[src/rtl/bcd_convert_ctrl_if.sv]
// Handshake and result bundle between a requester and the binary-to-BCD converter.
interface bcd_convert_ctrl_if #(
   parameter int unsigned BIN_W = 14
);
   logic             start;
   logic [BIN_W-1:0] bin;
   logic             busy;
   logic             done;
   logic [15:0]      bcd;
   logic             ovf;
   logic [3:0]       blank;

   modport master (
      output start, bin,
      input  busy, done, bcd, ovf, blank
   );

   modport slave (
      input  start, bin,
      output busy, done, bcd, ovf, blank
   );
endinterface

[src/rtl/bcd_convert_ctrl.sv]
// Sequential shift-add-3 binary to 4-digit BCD converter with overflow saturation.
// Optional leading-zero blank mask is built only when BCD_LZB_EN is defined.
module bcd_convert_ctrl #(
   parameter int unsigned BIN_W = 14
) (
   input logic               clk,
   input logic               rst_n,
   bcd_convert_ctrl_if.slave bus
);
   localparam int unsigned CntW = $clog2(BIN_W + 1);

   typedef enum logic [1:0] {StIdle, StConv, StDone} state_e;

   state_e           state_q, state_d;
   logic [BIN_W-1:0] sh_q, sh_d;
   logic [15:0]      acc_q, acc_d, acc_adj;
   logic [CntW-1:0]  cnt_q, cnt_d;
   logic             ovf_cap_q, ovf_cap_d;
   logic [15:0]      bcd_q, bcd_d;
   logic             ovf_q, ovf_d;
   logic             load_result;

   always_ff @(posedge clk or negedge rst_n) begin
      if (!rst_n) begin
         state_q <= StIdle;
      end else begin
         state_q <= state_d;
      end
   end

   always_comb begin
      state_d = state_q;
      unique case (state_q)
         StIdle:  if (bus.start) state_d = StConv;
         StConv:  if (cnt_q == CntW'(1)) state_d = StDone;
         StDone:  state_d = StIdle;
         default: state_d = StIdle;
      endcase
   end

   always_comb begin
      bus.busy = (state_q != StIdle);
      bus.done = (state_q == StDone);
   end

   // Result registers load only on the final shift, so partial sums never reach bcd.
   always_comb begin
      acc_adj = acc_q;
      for (int i = 0; i < 4; i++) begin
         if (acc_q[4*i +: 4] >= 4'd5) acc_adj[4*i +: 4] = acc_q[4*i +: 4] + 4'd3;
      end
      load_result = (state_q == StConv) && (cnt_q == CntW'(1));
      sh_d        = sh_q;
      acc_d       = acc_q;
      cnt_d       = cnt_q;
      ovf_cap_d   = ovf_cap_q;
      bcd_d       = bcd_q;
      ovf_d       = ovf_q;
      if ((state_q == StIdle) && bus.start) begin
         sh_d      = bus.bin;
         acc_d     = '0;
         cnt_d     = CntW'(BIN_W);
         ovf_cap_d = (32'(bus.bin) > 32'd9999);
      end else if (state_q == StConv) begin
         acc_d = {acc_adj[14:0], sh_q[BIN_W-1]};
         sh_d  = {sh_q[BIN_W-2:0], 1'b0};
         cnt_d = cnt_q - CntW'(1);
      end
      if (load_result) begin
         bcd_d = ovf_cap_q ? 16'h9999 : acc_d;
         ovf_d = ovf_cap_q;
      end
   end

   always_ff @(posedge clk or negedge rst_n) begin
      if (!rst_n) begin
         sh_q      <= '0;
         acc_q     <= '0;
         cnt_q     <= '0;
         ovf_cap_q <= 1'b0;
         bcd_q     <= '0;
         ovf_q     <= 1'b0;
      end else begin
         sh_q      <= sh_d;
         acc_q     <= acc_d;
         cnt_q     <= cnt_d;
         ovf_cap_q <= ovf_cap_d;
         bcd_q     <= bcd_d;
         ovf_q     <= ovf_d;
      end
   end

   assign bus.bcd = bcd_q;
   assign bus.ovf = ovf_q;

`ifdef BCD_LZB_EN
   logic [3:0] blank_q, blank_d;

   always_comb begin
      blank_d = blank_q;
      if (load_result) begin
         blank_d[3] = (bcd_d[15:12] == 4'd0);
         blank_d[2] = blank_d[3] && (bcd_d[11:8] == 4'd0);
         blank_d[1] = blank_d[2] && (bcd_d[7:4] == 4'd0);
         blank_d[0] = 1'b0;
      end
   end

   always_ff @(posedge clk or negedge rst_n) begin
      if (!rst_n) begin
         blank_q <= '0;
      end else begin
         blank_q <= blank_d;
      end
   end

   assign bus.blank = blank_q;
`else
   assign bus.blank = 4'b0000;
`endif
endmodule

[src/flat_wrapper.sv]
// flat-port wrapper written by rule: the top's interface ports become plain ports
module bcd_convert_ctrl_flat 
#(
   parameter int unsigned BIN_W = 14
)
  (clk, rst_n, bus_start, bus_bin, bus_busy, bus_done, bus_bcd, bus_ovf, bus_blank);
  bcd_convert_ctrl_if #(.BIN_W(BIN_W)) bus_i ();
  input logic clk;
  input logic rst_n;
  input wire logic [$bits(bus_i.start)-1:0] bus_start;
  input wire logic [$bits(bus_i.bin)-1:0] bus_bin;
  output wire logic [$bits(bus_i.busy)-1:0] bus_busy;
  output wire logic [$bits(bus_i.done)-1:0] bus_done;
  output wire logic [$bits(bus_i.bcd)-1:0] bus_bcd;
  output wire logic [$bits(bus_i.ovf)-1:0] bus_ovf;
  output wire logic [$bits(bus_i.blank)-1:0] bus_blank;
  assign bus_i.start = bus_start;
  assign bus_i.bin = bus_bin;
  assign bus_busy = bus_i.busy;
  assign bus_done = bus_i.done;
  assign bus_bcd = bus_i.bcd;
  assign bus_ovf = bus_i.ovf;
  assign bus_blank = bus_i.blank;
  bcd_convert_ctrl #(.BIN_W(BIN_W)) u_core (.clk(clk), .rst_n(rst_n), .bus(bus_i));
endmodule
[config.mk]
export PLATFORM = ihp-sg13g2
export DESIGN_NAME = bcd_convert_ctrl_flat
export DESIGN_NICKNAME = d
export VERILOG_FILES = /design/src/rtl/bcd_convert_ctrl_if.sv /design/src/rtl/bcd_convert_ctrl.sv /design/src/flat_wrapper.sv
export SDC_FILE = /design/constraint.sdc
export NUM_CORES = 1
export LEC_CHECK = 0
export BUFFER_PORTS_ARGS = -buffer_cell sg13g2_buf_2
export CAP_MARGIN = 20
export CORE_MARGIN = 22
export CORE_UTILIZATION = 25
export DETAILED_ROUTE_END_ITERATION = 12
export GPL_ROUTABILITY_DRIVEN = 1
export PLACE_DENSITY = 0.46
export SYNTH_ARGS = -nofsm -noshare
export SYNTH_HDL_FRONTEND = slang
export SYNTH_SLANG_ARGS = --single-unit
export TNS_END_PERCENT = 20
[constraint.sdc]
create_clock -name clk -period 2.15 [get_ports clk]
set_clock_uncertainty 0.1 [all_clocks]
set_input_delay 0.1075 -clock clk [delete_from_list [all_inputs] [get_ports clk]]
set_output_delay 0.1075 -clock clk [all_outputs]
set_load 0.01 [all_outputs]
# ---- Word-level counts from Yosys, hierarchy flattened
# Index checks and enable logic that the tools add are counted.
# W data, S select, Z words.
dict set report totals {
  reg_bits 54
  input_bits 17
  word_cells 42
}
dict set report op_classes {
  add_sub_neg 5
  n_lt_le_gt_ge 5
  n_eq_ne 5
  n_mux 14
  reduce_logical 6
}
# operator n
set ops {}
lappend ops {{$mux W16} 3}
lappend ops {{$mux W14} 2}
lappend ops {{$mux W4} 5}
lappend ops {{$ge A4 B3 Y1 const B} 4}
lappend ops {{$gt A14 B14 Y1 const B} 1}
lappend ops {{$add A4 B2 Y4 const B} 3}
lappend ops {{$eq A4 B1 Y1 const B} 1}
lappend ops {{$mux W2} 2}
lappend ops {{$ne A2 B2 Y1 const B} 2}
lappend ops {{$pmux W2 S2} 1}
lappend ops {{$reduce_bool A2 Y1} 2}
lappend ops {{$sub A4 B1 Y4 const B} 1}
lappend ops {{$add A3 B2 Y3 const B} 1}
lappend ops {{$mux W3} 1}
lappend ops {{$eq A2 B1 Y1 const B} 1}
lappend ops {{$eq A2 B2 Y1 const B} 1}
lappend ops {{$logic_and A1 B1 Y1} 2}
lappend ops {{$logic_not A2 Y1} 1}
lappend ops {{$reduce_and A2 Y1} 1}

# ---- Depth between registers and ports, before layout
# Gate-level depths: netlist of run 1.
dict set report depth {
  word_depth 5
  ltp_mapped 7
}

# ---- Worst setup path after synthesis of run 1
# No wires, ideal clock.
dict set report synth_timing {
  path_type {reg2reg}
  from {register u_core.state_q[1]}
  to {register u_core.bcd_q[14] (netlist: u_core.bus.bcd[14])}
  setup_ps 117
  arrival_time_ps 767
  slack_ps 1165
  stages_incl_launch_ff 7
  path_buffers 2
  synth_period_minus_slack_ps 985
  cell_sequence {dfrbpq_1 -> buf_4 -> nor2b_2 -> nand4_1 -> buf_4 -> nor2_2 -> a21o_1}
}
dict set report synth_between {
  elab_chain_cells 4
  word_cells_on_any_way 7
  classes_between {eq/ne: 1; mux: 3; reduce/logical: 3}
}
# element line
set synth_lines {}
lappend synth_lines {{from (decl)} bcd_convert_ctrl.sv:14} ;# state_e state_q, state_d;
lappend synth_lines {{from (signal assigned)} bcd_convert_ctrl.sv:25} ;# state_q <= StIdle;
lappend synth_lines {{from (signal assigned)} bcd_convert_ctrl.sv:27} ;# state_q <= state_d;
lappend synth_lines {{$eq A2 B1 Y1 / $logic_not A2 Y1 (equally long branches)} {bcd_convert_ctrl.sv:52, bcd_convert_ctrl.sv:64, bcd_convert_ctrl.sv:59}}
lappend synth_lines {{$mux W16 / $logic_and A1 B1 Y1 (equally long branches)} {bcd_convert_ctrl.sv:64, bcd_convert_ctrl.sv:59}}
lappend synth_lines {{$mux W16} bcd_convert_ctrl.sv:59} ;# if ((state_q == StIdle) && bus.start) begin
lappend synth_lines {{$mux W16} bcd_convert_ctrl.sv:70} ;# bcd_d = ovf_cap_q ? 16'h9999 : acc_d;
lappend synth_lines {{to (signal assigned)} bcd_convert_ctrl.sv:81} ;# bcd_q <= '0;
lappend synth_lines {{to (signal assigned)} bcd_convert_ctrl.sv:88} ;# bcd_q <= bcd_d;
lappend synth_lines {{to (decl)} bcd_convert_ctrl.sv:19} ;# logic [15:0] bcd_q, bcd_d;
# Several ways; a longest one is shown, not always the timed one.
# A chain may end at the register's enable or synchronous reset.

# ---- Worst setup path in the final report of run 1
dict set report layout_timing {
  from {register u_core.state_q[0]}
  to {register u_core.bcd_q[5] (netlist: u_core.bus.bcd[5])}
}
# Same word-level chain as after synthesis.

==> impl_metrics.yaml, run 1 <==
outcome:
  status: "finished clean"
clock_tree:
  ctsRootBufferMaster: "buf_4"
  cts_buffers: 9
  clkTransAtPathRegs_ps: 50
  cts_setup_buffers: 0
  clk_latency_ps: 240
  cts_resized: 0
  cts_num_sinks: 54
  cts_hold_buffers: 15
  cts_tree: "built"
  clk_path_buf_depth: 2
  htree_levels: 3
synth:
  synth-seq-cells: 54
  syn_area_um2: 4690
  synth.area.top_cells: "dfrbpq_1 (56%), a22oi_1 (9.7%), o21ai_1 (7.2%), nand2_1 (4.8%), inv_1 (2.9%)"
  synth_top_area_frac: 0.564
  dominantRegCellSynth: "dfrbpq_1"
  yosysWarnings: 1
  ys_seq_area_frac: 0.564
  synth_cell_types: 28
  synth_cells: 278
  synth.largest_area_cell: "dfrbpq_1"
  syn_area_per_cell_um2: 16.9
grt:
  grt_pass1_vias: 2365
  grt_pass1_wl_um: 15600
  grt-ovfl-total: 0
  grt.total_usage: 0.0421
  grt_max_degree: 9
  antenna_found_initial: 0
worst_setup_path:
  reg2reg_slack_ps: 580
  r2r_cells: 6
  reg2reg_to: "u_core.bus.bcd[5]"
  required_ps: 2160
  path_class: "reg2reg"
  worstPathArrival_ps: 1580
  worstReg2RegStart: "u_core.state_q[0]"
  crit_path_end_kind: "flip-flop"
  startpoint_type: "flip-flop"
  critPathMaxFanout: 8
drt:
  drt-wirelength-per-cell_um: 28.4
  wl_metal3_um: 4290
  first_pass_iters: 4
  viasPerCell: 6.55
  wl_metal2_um: 5390
  drc_errors: 0
  wl_metal4_um: 188
  drt.antenna.violating_nets: 0
  drt_iter0_drc: 111
  wl_um: 9870
  vias: 2278
hold_path:
  min_path_type: "in2reg"
  worstHoldStart: "bus_start"
  min_delay_worst_endpoint: "u_core.cnt_q[3]"
  hold_path_depth: 3
final_layout:
  post-route-util: 0.292
  layout_common_cells: "dfrbpq_1 (54), a22oi_1 (42), o21ai_1 (37), buf_2 (35), nand2_1 (31)"
  final_common_cell: "dfrbpq_1"
  syn_to_final_growth_pct: 15.9
  drive_above_1_share: 0.138
  finalNetCount: 365
  antennaDiodeCount: 0
floorplanning:
  dieArea_um2: 32800
  initial_core_util: 0.252
  num_tap_cells: 0
  io_pins: 40
  core_um2: 18600
  die_height_um: 181
  row_count: 36
  die_w_um: 181
timing:
  drv_fanout: 0
  setup_viol: 0
  hold_violations: 0
  finalCritPeriodShare: 0.732
  tightestPinTransition_ps: 370
  finalSetupTns_ps: 0
  setup_ws_ps: 576
  rsz0062_at_grt: "no"
  slew_viol_final: 0
  slew_headroom: 0.852
  max_freq_mhz: 635
  fin_hold_ws_ps: 126
  period_needed_ps: 1570
power_and_ir_drop:
  swShare: 0.291
  pwr-share-clk: 0.102
  p_int_mw: 2.60
  irDropWorstVdd_uv: 4620
  switchingPower_mw: 1.06
  leakage_nw: 845
  p_seq_frac: 0.610
  p_per_area_nw_per_um2: 674
  combPwrFrac: 0.288
place:
  place.gp.congestion: 0.483
  pre_cts_slack_ps: 582
  io_buffers: 35
  dpl.hpwl_um: 7380
flow_run:
  drv_cap: 0
synth_stat cells (2+ instances only):
master	number
a21o_1	5
a21oi_1	8
a221oi_1	6
a22oi_1	42
and2_1	3
buf_1	11
buf_2	4
buf_4	2
dfrbpq_1	54
inv_1	25
mux2_1	2
nand2_1	31
nand2b_1	4
nand3_1	7
nor2_1	15
nor4_1	2
o21ai_1	37
or2_1	5
xnor2_1	5
xor2_1	2
power by group through the flow:
stage               sequential [mW]  clock [mW]  combinational [mW]
floorplan                      2.20           0               0.702
global placement               2.25           0                1.05
detailed placement             2.26           0                1.04
CTS                            2.24       0.388                1.07
global route                   2.28       0.424                1.20
finish                         2.24       0.373                1.05
registers in the layout, indices dropped and copies added, names as in the netlist:
signal            count
u_core.state_q        2
u_core.ovf_cap_q      1
u_core.bus.ovf        1
u_core.acc_q         16
u_core.bus.bcd       16
u_core.cnt_q          4
u_core.sh_q          14
worst max path at each step:
stage	start	end	cells after the start
final	u_core.state_q[0]	u_core.bus.bcd[5]	6
after global routing	u_core.state_q[0]	u_core.bus.bcd[9]	6
after CTS	u_core.state_q[0]	u_core.bus.bcd[5]	6
after detailed placement	u_core.state_q[0]	u_core.bus.bcd[13]	6
after global placement	u_core.state_q[0]	u_core.bus.bcd[5]	6
after floorplan	u_core.state_q[1]	u_core.bus.bcd[14]	6
cell families (layout without fill, tap and decap cells):
kind of cell,Yosys count,count (layout),synth area share
xor+xnor,7,7,0.0217
other cells,1,4,0.00155
buf+inv,43,110,0.0615
flops,54,54,0.564
simple gates,73,73,0.127
compound gates,98,98,0.216
mux,2,2,0.00774
final cells by class:
type	count	area (µm²)
fill	1270	13200
sequential	54	2650
multi-input combinational	180	1750
timing repair buffer	73	729
inverter	26	143
clock buffer	9	131
tie	4	29.0
clock inverter	2	10.9
critical path: stages, from the launching register on:
cell and delay (ps):
dfrbpq_1 240, nor2b_2 220, nand4_1 370, buf_1 230
inv_2 60, nand2b_2 110, o21ai_1 110
metal layers:
metal	track usage	vias to the layer above	share of wire
Metal4	0	0	0.019
Metal5	0	-	0
Metal1	-	1156	-
Metal2	0.107	1095	0.55
Metal3	0.0658	27	0.44
stage by stage:
step                instance area [µm²]  total power [mW]  std cells
finish                             5440              3.66        348
global placement                   5050              3.30        322
floorplan                          4710              2.90        281
CTS                                5440              3.70        348
global route                       5440              3.90        348
detailed placement                 5050              3.30        322
Power figures use the tool's default switching activity.
==> inputs of run 2 (changes only) <==
--- a/config.mk
+++ b/config.mk
@@ -11,7 +11,7 @@
 export CORE_UTILIZATION = 25
 export DETAILED_ROUTE_END_ITERATION = 12
 export GPL_ROUTABILITY_DRIVEN = 1
-export PLACE_DENSITY = 0.46
+export PLACE_DENSITY = 0.47
 export SYNTH_ARGS = -nofsm -noshare
 export SYNTH_HDL_FRONTEND = slang
 export SYNTH_SLANG_ARGS = --single-unit
==> constraint.sdc (replaced) <==
create_clock -name clk -period 1.4 [get_ports clk]
set_clock_uncertainty 0.1 [all_clocks]
set_input_delay 0.07 -clock clk [delete_from_list [all_inputs] [get_ports clk]]
set_output_delay 0.07 -clock clk [all_outputs]
set_load 0.01 [all_outputs]
==> run 2 against run 1 <==
Combinational power rose by 58%. Via count fell by 1.5%. Hold slack got worse by 49 ps.
==> impl_metrics.yaml, run 2 (synthesis results as in run 1) <==
outcome:
  status: "finished clean"
clock_tree:
  cts_tree: "built"
  htree_levels: 3
  cts_num_sinks: 54
  ctsRootBufferMaster: "buf_4"
  cts_buffers: 9
  clk_path_buf_depth: 2
  clk_latency_ps: 240
  clkTransAtPathRegs_ps: 50
timing:
  period_needed_ps: 1260
  max_freq_mhz: 792
  finalCritPeriodShare: 0.902
  tightestPinTransition_ps: 353
  rsz0062_at_grt: "no"
  drv_fanout: 0
  setup_viol: 0
  hold_violations: 0
  slew_viol_final: 0
  finalSetupTns_ps: 0
  slew_headroom: 0.859
final_layout:
  antennaDiodeCount: 0
  nFillCells: 1266
  regArea_um2: 2650
  drive_above_1_share: 0.157
  final_common_cell: "dfrbpq_1"
  syn_to_final_growth_pct: 18.5
  layout_common_cells: "dfrbpq_1 (54), buf_2 (43), a22oi_1 (42), o21ai_1 (37), nand2_1 (30)"
  finalNetCount: 379
  multi_input_area_um2: 1750
  post-route-util: 0.299
  finalNonFillerCells: 362
place:
  dp.cells: 334
  io_buffers: 35
  dpl.hpwl_um: 7570
  place.gp.congestion: 0.490
drt:
  vias: 2243
  first_pass_iters: 4
  drt_iter0_drc: 98
  wl_um: 10000
  drt-wirelength-per-cell_um: 27.7
  drc_errors: 0
  viasPerCell: 6.20
  drt.antenna.violating_nets: 0
grt:
  antenna_found_initial: 0
  grt.total_usage: 0.0423
  grt-ovfl-total: 0
  grt_max_degree: 9
  grt_pass1_vias: 2345
  grt_pass1_wl_um: 15500
floorplanning:
  die_w_um: 181
  dieArea_um2: 32800
  num_tap_cells: 0
  row_count: 36
  io_pins: 40
  initial_core_util: 0.252
  die_height_um: 181
  core_um2: 18600
worst_setup_path:
  r2r_cells: 6
  critPathMaxFanout: 8
  startpoint_type: "flip-flop"
  crit_path_end_kind: "flip-flop"
  worstPathArrival_ps: 1280
  required_ps: 1420
  path_class: "reg2reg"
flow_run:
  drv_cap: 0
hold_path:
  min_path_type: "in2reg"
  hold_path_depth: 4
power_and_ir_drop:
  leakage_nw: 839
  p_per_area_nw_per_um2: 1020
  irDropWorstVdd_uv: 9400
run 2: cell count changes in the layout (fill, tap and decap cells not counted), sizes merged:
| cell | before | now |
|---|---|---|
| buf | 67 | 81 |
run 2: area by class of cell:
type,instances,area share
Clock inverter,2,0.00196
Inverter,26,0.0258
Timing Repair Buffer,87,0.152
Multi-Input combinational cell,180,0.315
Sequential cell,54,0.476
Tie cell,4,0.00522
Clock buffer,9,0.0235
run 2: critical path, cell delays in order (launching register included):
cell and delay, ps:
dfrbpq_1 230, buf_2 160, nand2b_1 210, buf_2 160, o21ai_1 100, a22oi_1 90, a22oi_1 80
run 2: per-layer routing:
layer   GRT usage  vias to the layer above  routed length (µm)
Metal2      0.103                     1018                5480
Metal5          0                        -                   6
Metal1          -                     1182                   -
Metal3     0.0672                       41                4290
Metal4    0.00343                        2                 248
run 2: stage by stage:
step	cell area, µm²	hold slack, ps	total power [mW]	setup WS (ps)
after global placement	5150	148	5.11	101
after CTS	5540	69.5	5.72	37.9
final	5560	76.9	5.66	137
after floorplan	4710	67.0	4.46	415
after global routing	5560	88.8	6.03	31.1
after detailed placement	5150	151	5.10	51.0
run 2: path summary, 6_finish.rpt:
path,startpoint,endpoint,slack [ps]
max,u_core.state_q[0],u_core.bus.bcd[7],140
min,bus_start,u_core.acc_q[11],80
max reg2reg,u_core.state_q[0],u_core.bus.bcd[7],140
min reg2reg,u_core.bus.bcd[10],u_core.bus.bcd[10],190
max in group asynchronous,rst_n,u_core.acc_q[4],450
min in group asynchronous,rst_n,u_core.sh_q[10],320
run 2: repair_timing:
action,in CTS,in global routing
hold buffers,15,0
resized for setup,0,2
setup buffers,0,2
endpoints found under the hold margin,18,0
setup endpoints to repair,0,11
run 2: where the power goes:
| part | total, mW | internal (mW) | switching [mW] |
|---|---|---|---|
| Combinational | 1.66 | 0.762 | 0.894 |
| Sequential | 3.42 | 3.02 | 0.403 |
| Clock | 0.579 | 0.242 | 0.337 |
==> inputs of run 3 (changes only) <==
--- a/config.mk
+++ b/config.mk
@@ -8,10 +8,10 @@
 export BUFFER_PORTS_ARGS = -buffer_cell sg13g2_buf_2
 export CAP_MARGIN = 20
 export CORE_MARGIN = 22
-export CORE_UTILIZATION = 25
+export CORE_UTILIZATION = 43
 export DETAILED_ROUTE_END_ITERATION = 12
 export GPL_ROUTABILITY_DRIVEN = 1
-export PLACE_DENSITY = 0.47
+export PLACE_DENSITY = 0.71
 export SYNTH_ARGS = -nofsm -noshare
 export SYNTH_HDL_FRONTEND = slang
 export SYNTH_SLANG_ARGS = --single-unit
==> run 3 against run 2 <==
Sequential power is essentially flat. Fmax shrank 2.3%. Wire length shrank 10%. Clock power shrank 4.0%. Hold slack gained 9.3 ps. Clock-buffer cell count is the same. Global-route usage grew 1.7 points. Core utilization grew 22 points. Critical endpoint is now u_core.bus.bcd[4]. Largest cell class unchanged. Highest routed layer is now Metal4.
==> impl_metrics.yaml, run 3 (synthesis results as in run 1) <==
timing:
  drv_fanout: 0
  setup_viol: 0
  setup_ws_ps: 106
  tightestPinTransition_ps: 254
  finalSetupTns_ps: 0
  slew_headroom: 0.899
  hold_violations: 0
  period_needed_ps: 1290
  fin_hold_ws_ps: 86.2
  max_freq_mhz: 773
  rsz0062_at_grt: "no"
  slew_viol_final: 0
  finalCritPeriodShare: 0.924
hold_path:
  worstHoldStart: "bus_start"
  min_path_type: "in2reg"
  min_delay_worst_endpoint: "u_core.cnt_q[3]"
  hold_path_depth: 3
drt:
  drt-wirelength-per-cell_um: 25.4
  viasPerCell: 6.30
  drc_errors: 0
  first_pass_iters: 4
  vias: 2230
  wl_um: 9000
  drt.antenna.violating_nets: 0
  drt_iter0_drc: 154
floorplanning:
  io_pins: 40
  num_tap_cells: 0
  dieArea_um2: 22000
  die_height_um: 148
  core_um2: 10600
  die_w_um: 148
  row_count: 27
  initial_core_util: 0.441
worst_setup_path:
  max_stage_delay_ps: 240
  path_class: "reg2reg"
  critPathMostFrequentCell: "buf_1"
  crit_buf_inv: 3
  startpoint_type: "flip-flop"
  required_ps: 1410
  crit_family: "buffers and inverters"
  critPathMaxFanout: 8
  r2r_cells: 6
  slowest_stage: "dfrbpq_1"
  worstPathCellList: "nor2b_2 -> nand4_1 -> buf_4 -> buf_1 -> buf_1 -> a22oi_1"
  worstPathArrival_ps: 1300
  crit_path_end_kind: "flip-flop"
  reg2reg_to: "u_core.bus.bcd[4]"
  reg2reg_slack_ps: 110
  worstReg2RegStart: "u_core.state_q[0]"
final_layout:
  layout_common_cells: "dfrbpq_1 (54), a22oi_1 (42), buf_2 (39), o21ai_1 (37), nand2_1 (31)"
  final_common_cell: "dfrbpq_1"
  regArea_um2: 2650
  nFillCells: 601
  antennaDiodeCount: 0
  drive_above_1_share: 0.153
  syn_to_final_growth_pct: 17.3
  multi_input_area_um2: 1750
  finalNetCount: 371
  finalInstanceArea_um2: 5500
  finalNonFillerCells: 354
place:
  io_buffers: 35
  place.gp.congestion: 0.482
  pre_cts_slack_ps: 95.9
  placed_cell_area_um2: 5110
  dp.cells: 328
  dpl.hpwl_um: 6680
clock_tree:
  cts_setup_buffers: 0
  clkTransAtPathRegs_ps: 50
  cts_tree: "built"
  clk_latency_ps: 240
  clk_path_buf_depth: 2
  cts_buffers: 9
  ctsRootBufferMaster: "buf_4"
  cts_num_sinks: 54
  htree_levels: 3
grt:
  grt.total_usage: 0.0589
  grt_pass1_vias: 2268
  grt_max_degree: 9
  grt-ovfl-total: 0
  antenna_found_initial: 0
  grt_pass1_wl_um: 14500
power_and_ir_drop:
  irDropWorstVdd_uv: 6420
  p_per_area_nw_per_um2: 1020
  leakage_nw: 350
flow_run:
  drv_cap: 0
outcome:
  status: "finished clean"
## run 3: worst max-delay path by stage
stage,start,to,slack (ps),cells past startpoint
5_1_grt,u_core.state_q[0],u_core.bus.bcd[10],6,7
4_1_cts,u_core.state_q[0],u_core.bus.bcd[3],80,6
3_3_place_gp,u_core.state_q[0],u_core.bus.bcd[3],140,6
2_1_floorplan,u_core.state_q[1],u_core.bus.bcd[14],420,6
6_report,u_core.state_q[0],u_core.bus.bcd[4],110,6
3_5_place_dp,u_core.state_q[0],u_core.bus.bcd[3],100,6
## run 3: worst reg2reg max path, stage by stage, from the launching register on
cell	delay [ps]
dfrbpq_1	240
nor2b_2	140
nand4_1	160
buf_4	140
buf_1	130
buf_1	150
a22oi_1	100
## run 3: cell type report
cell class / count / area share
inverters: 26 / 0.0260
clock buffers: 9 / 0.0237
repair buffers: 79 / 0.144
multi-input cells: 180 / 0.318
tie cells: 4 / 0.00528
clock inverters: 2 / 0.00198
flip-flops and latches: 54 / 0.481
## run 3: metrics by stage
stage | utilization | total power, mW
final | 0.518 | 5.60
after floorplan | - | 4.46
after detailed placement | 0.480 | 5.05
after global placement | 0.480 | 5.01
after CTS | 0.517 | 5.63
after global routing | 0.518 | 5.94
## run 3: power breakdown
group | total [mW] | switching (mW) | internal, mW
registers | 3.43 | 0.406 | 3.02
clock network | 0.556 | 0.315 | 0.241
logic | 1.62 | 0.867 | 0.752
total | 5.60 | 1.59 | 4.01
## run 3: what timing repair did
item / CTS / global route
endpoints found under the hold margin: 18 / 0
setup endpoints to repair: 0 / 15
gates resized for setup: 0 / 3
hold buffers: 15 / 0
## run 3: layer usage
metal   global-route usage  wire, µm  up-vias
Metal4                   0       341        0
Metal1                   -         -     1171
Metal2               0.154      4770     1012
Metal3              0.0892      3890       47
Metal5                   0         0        -
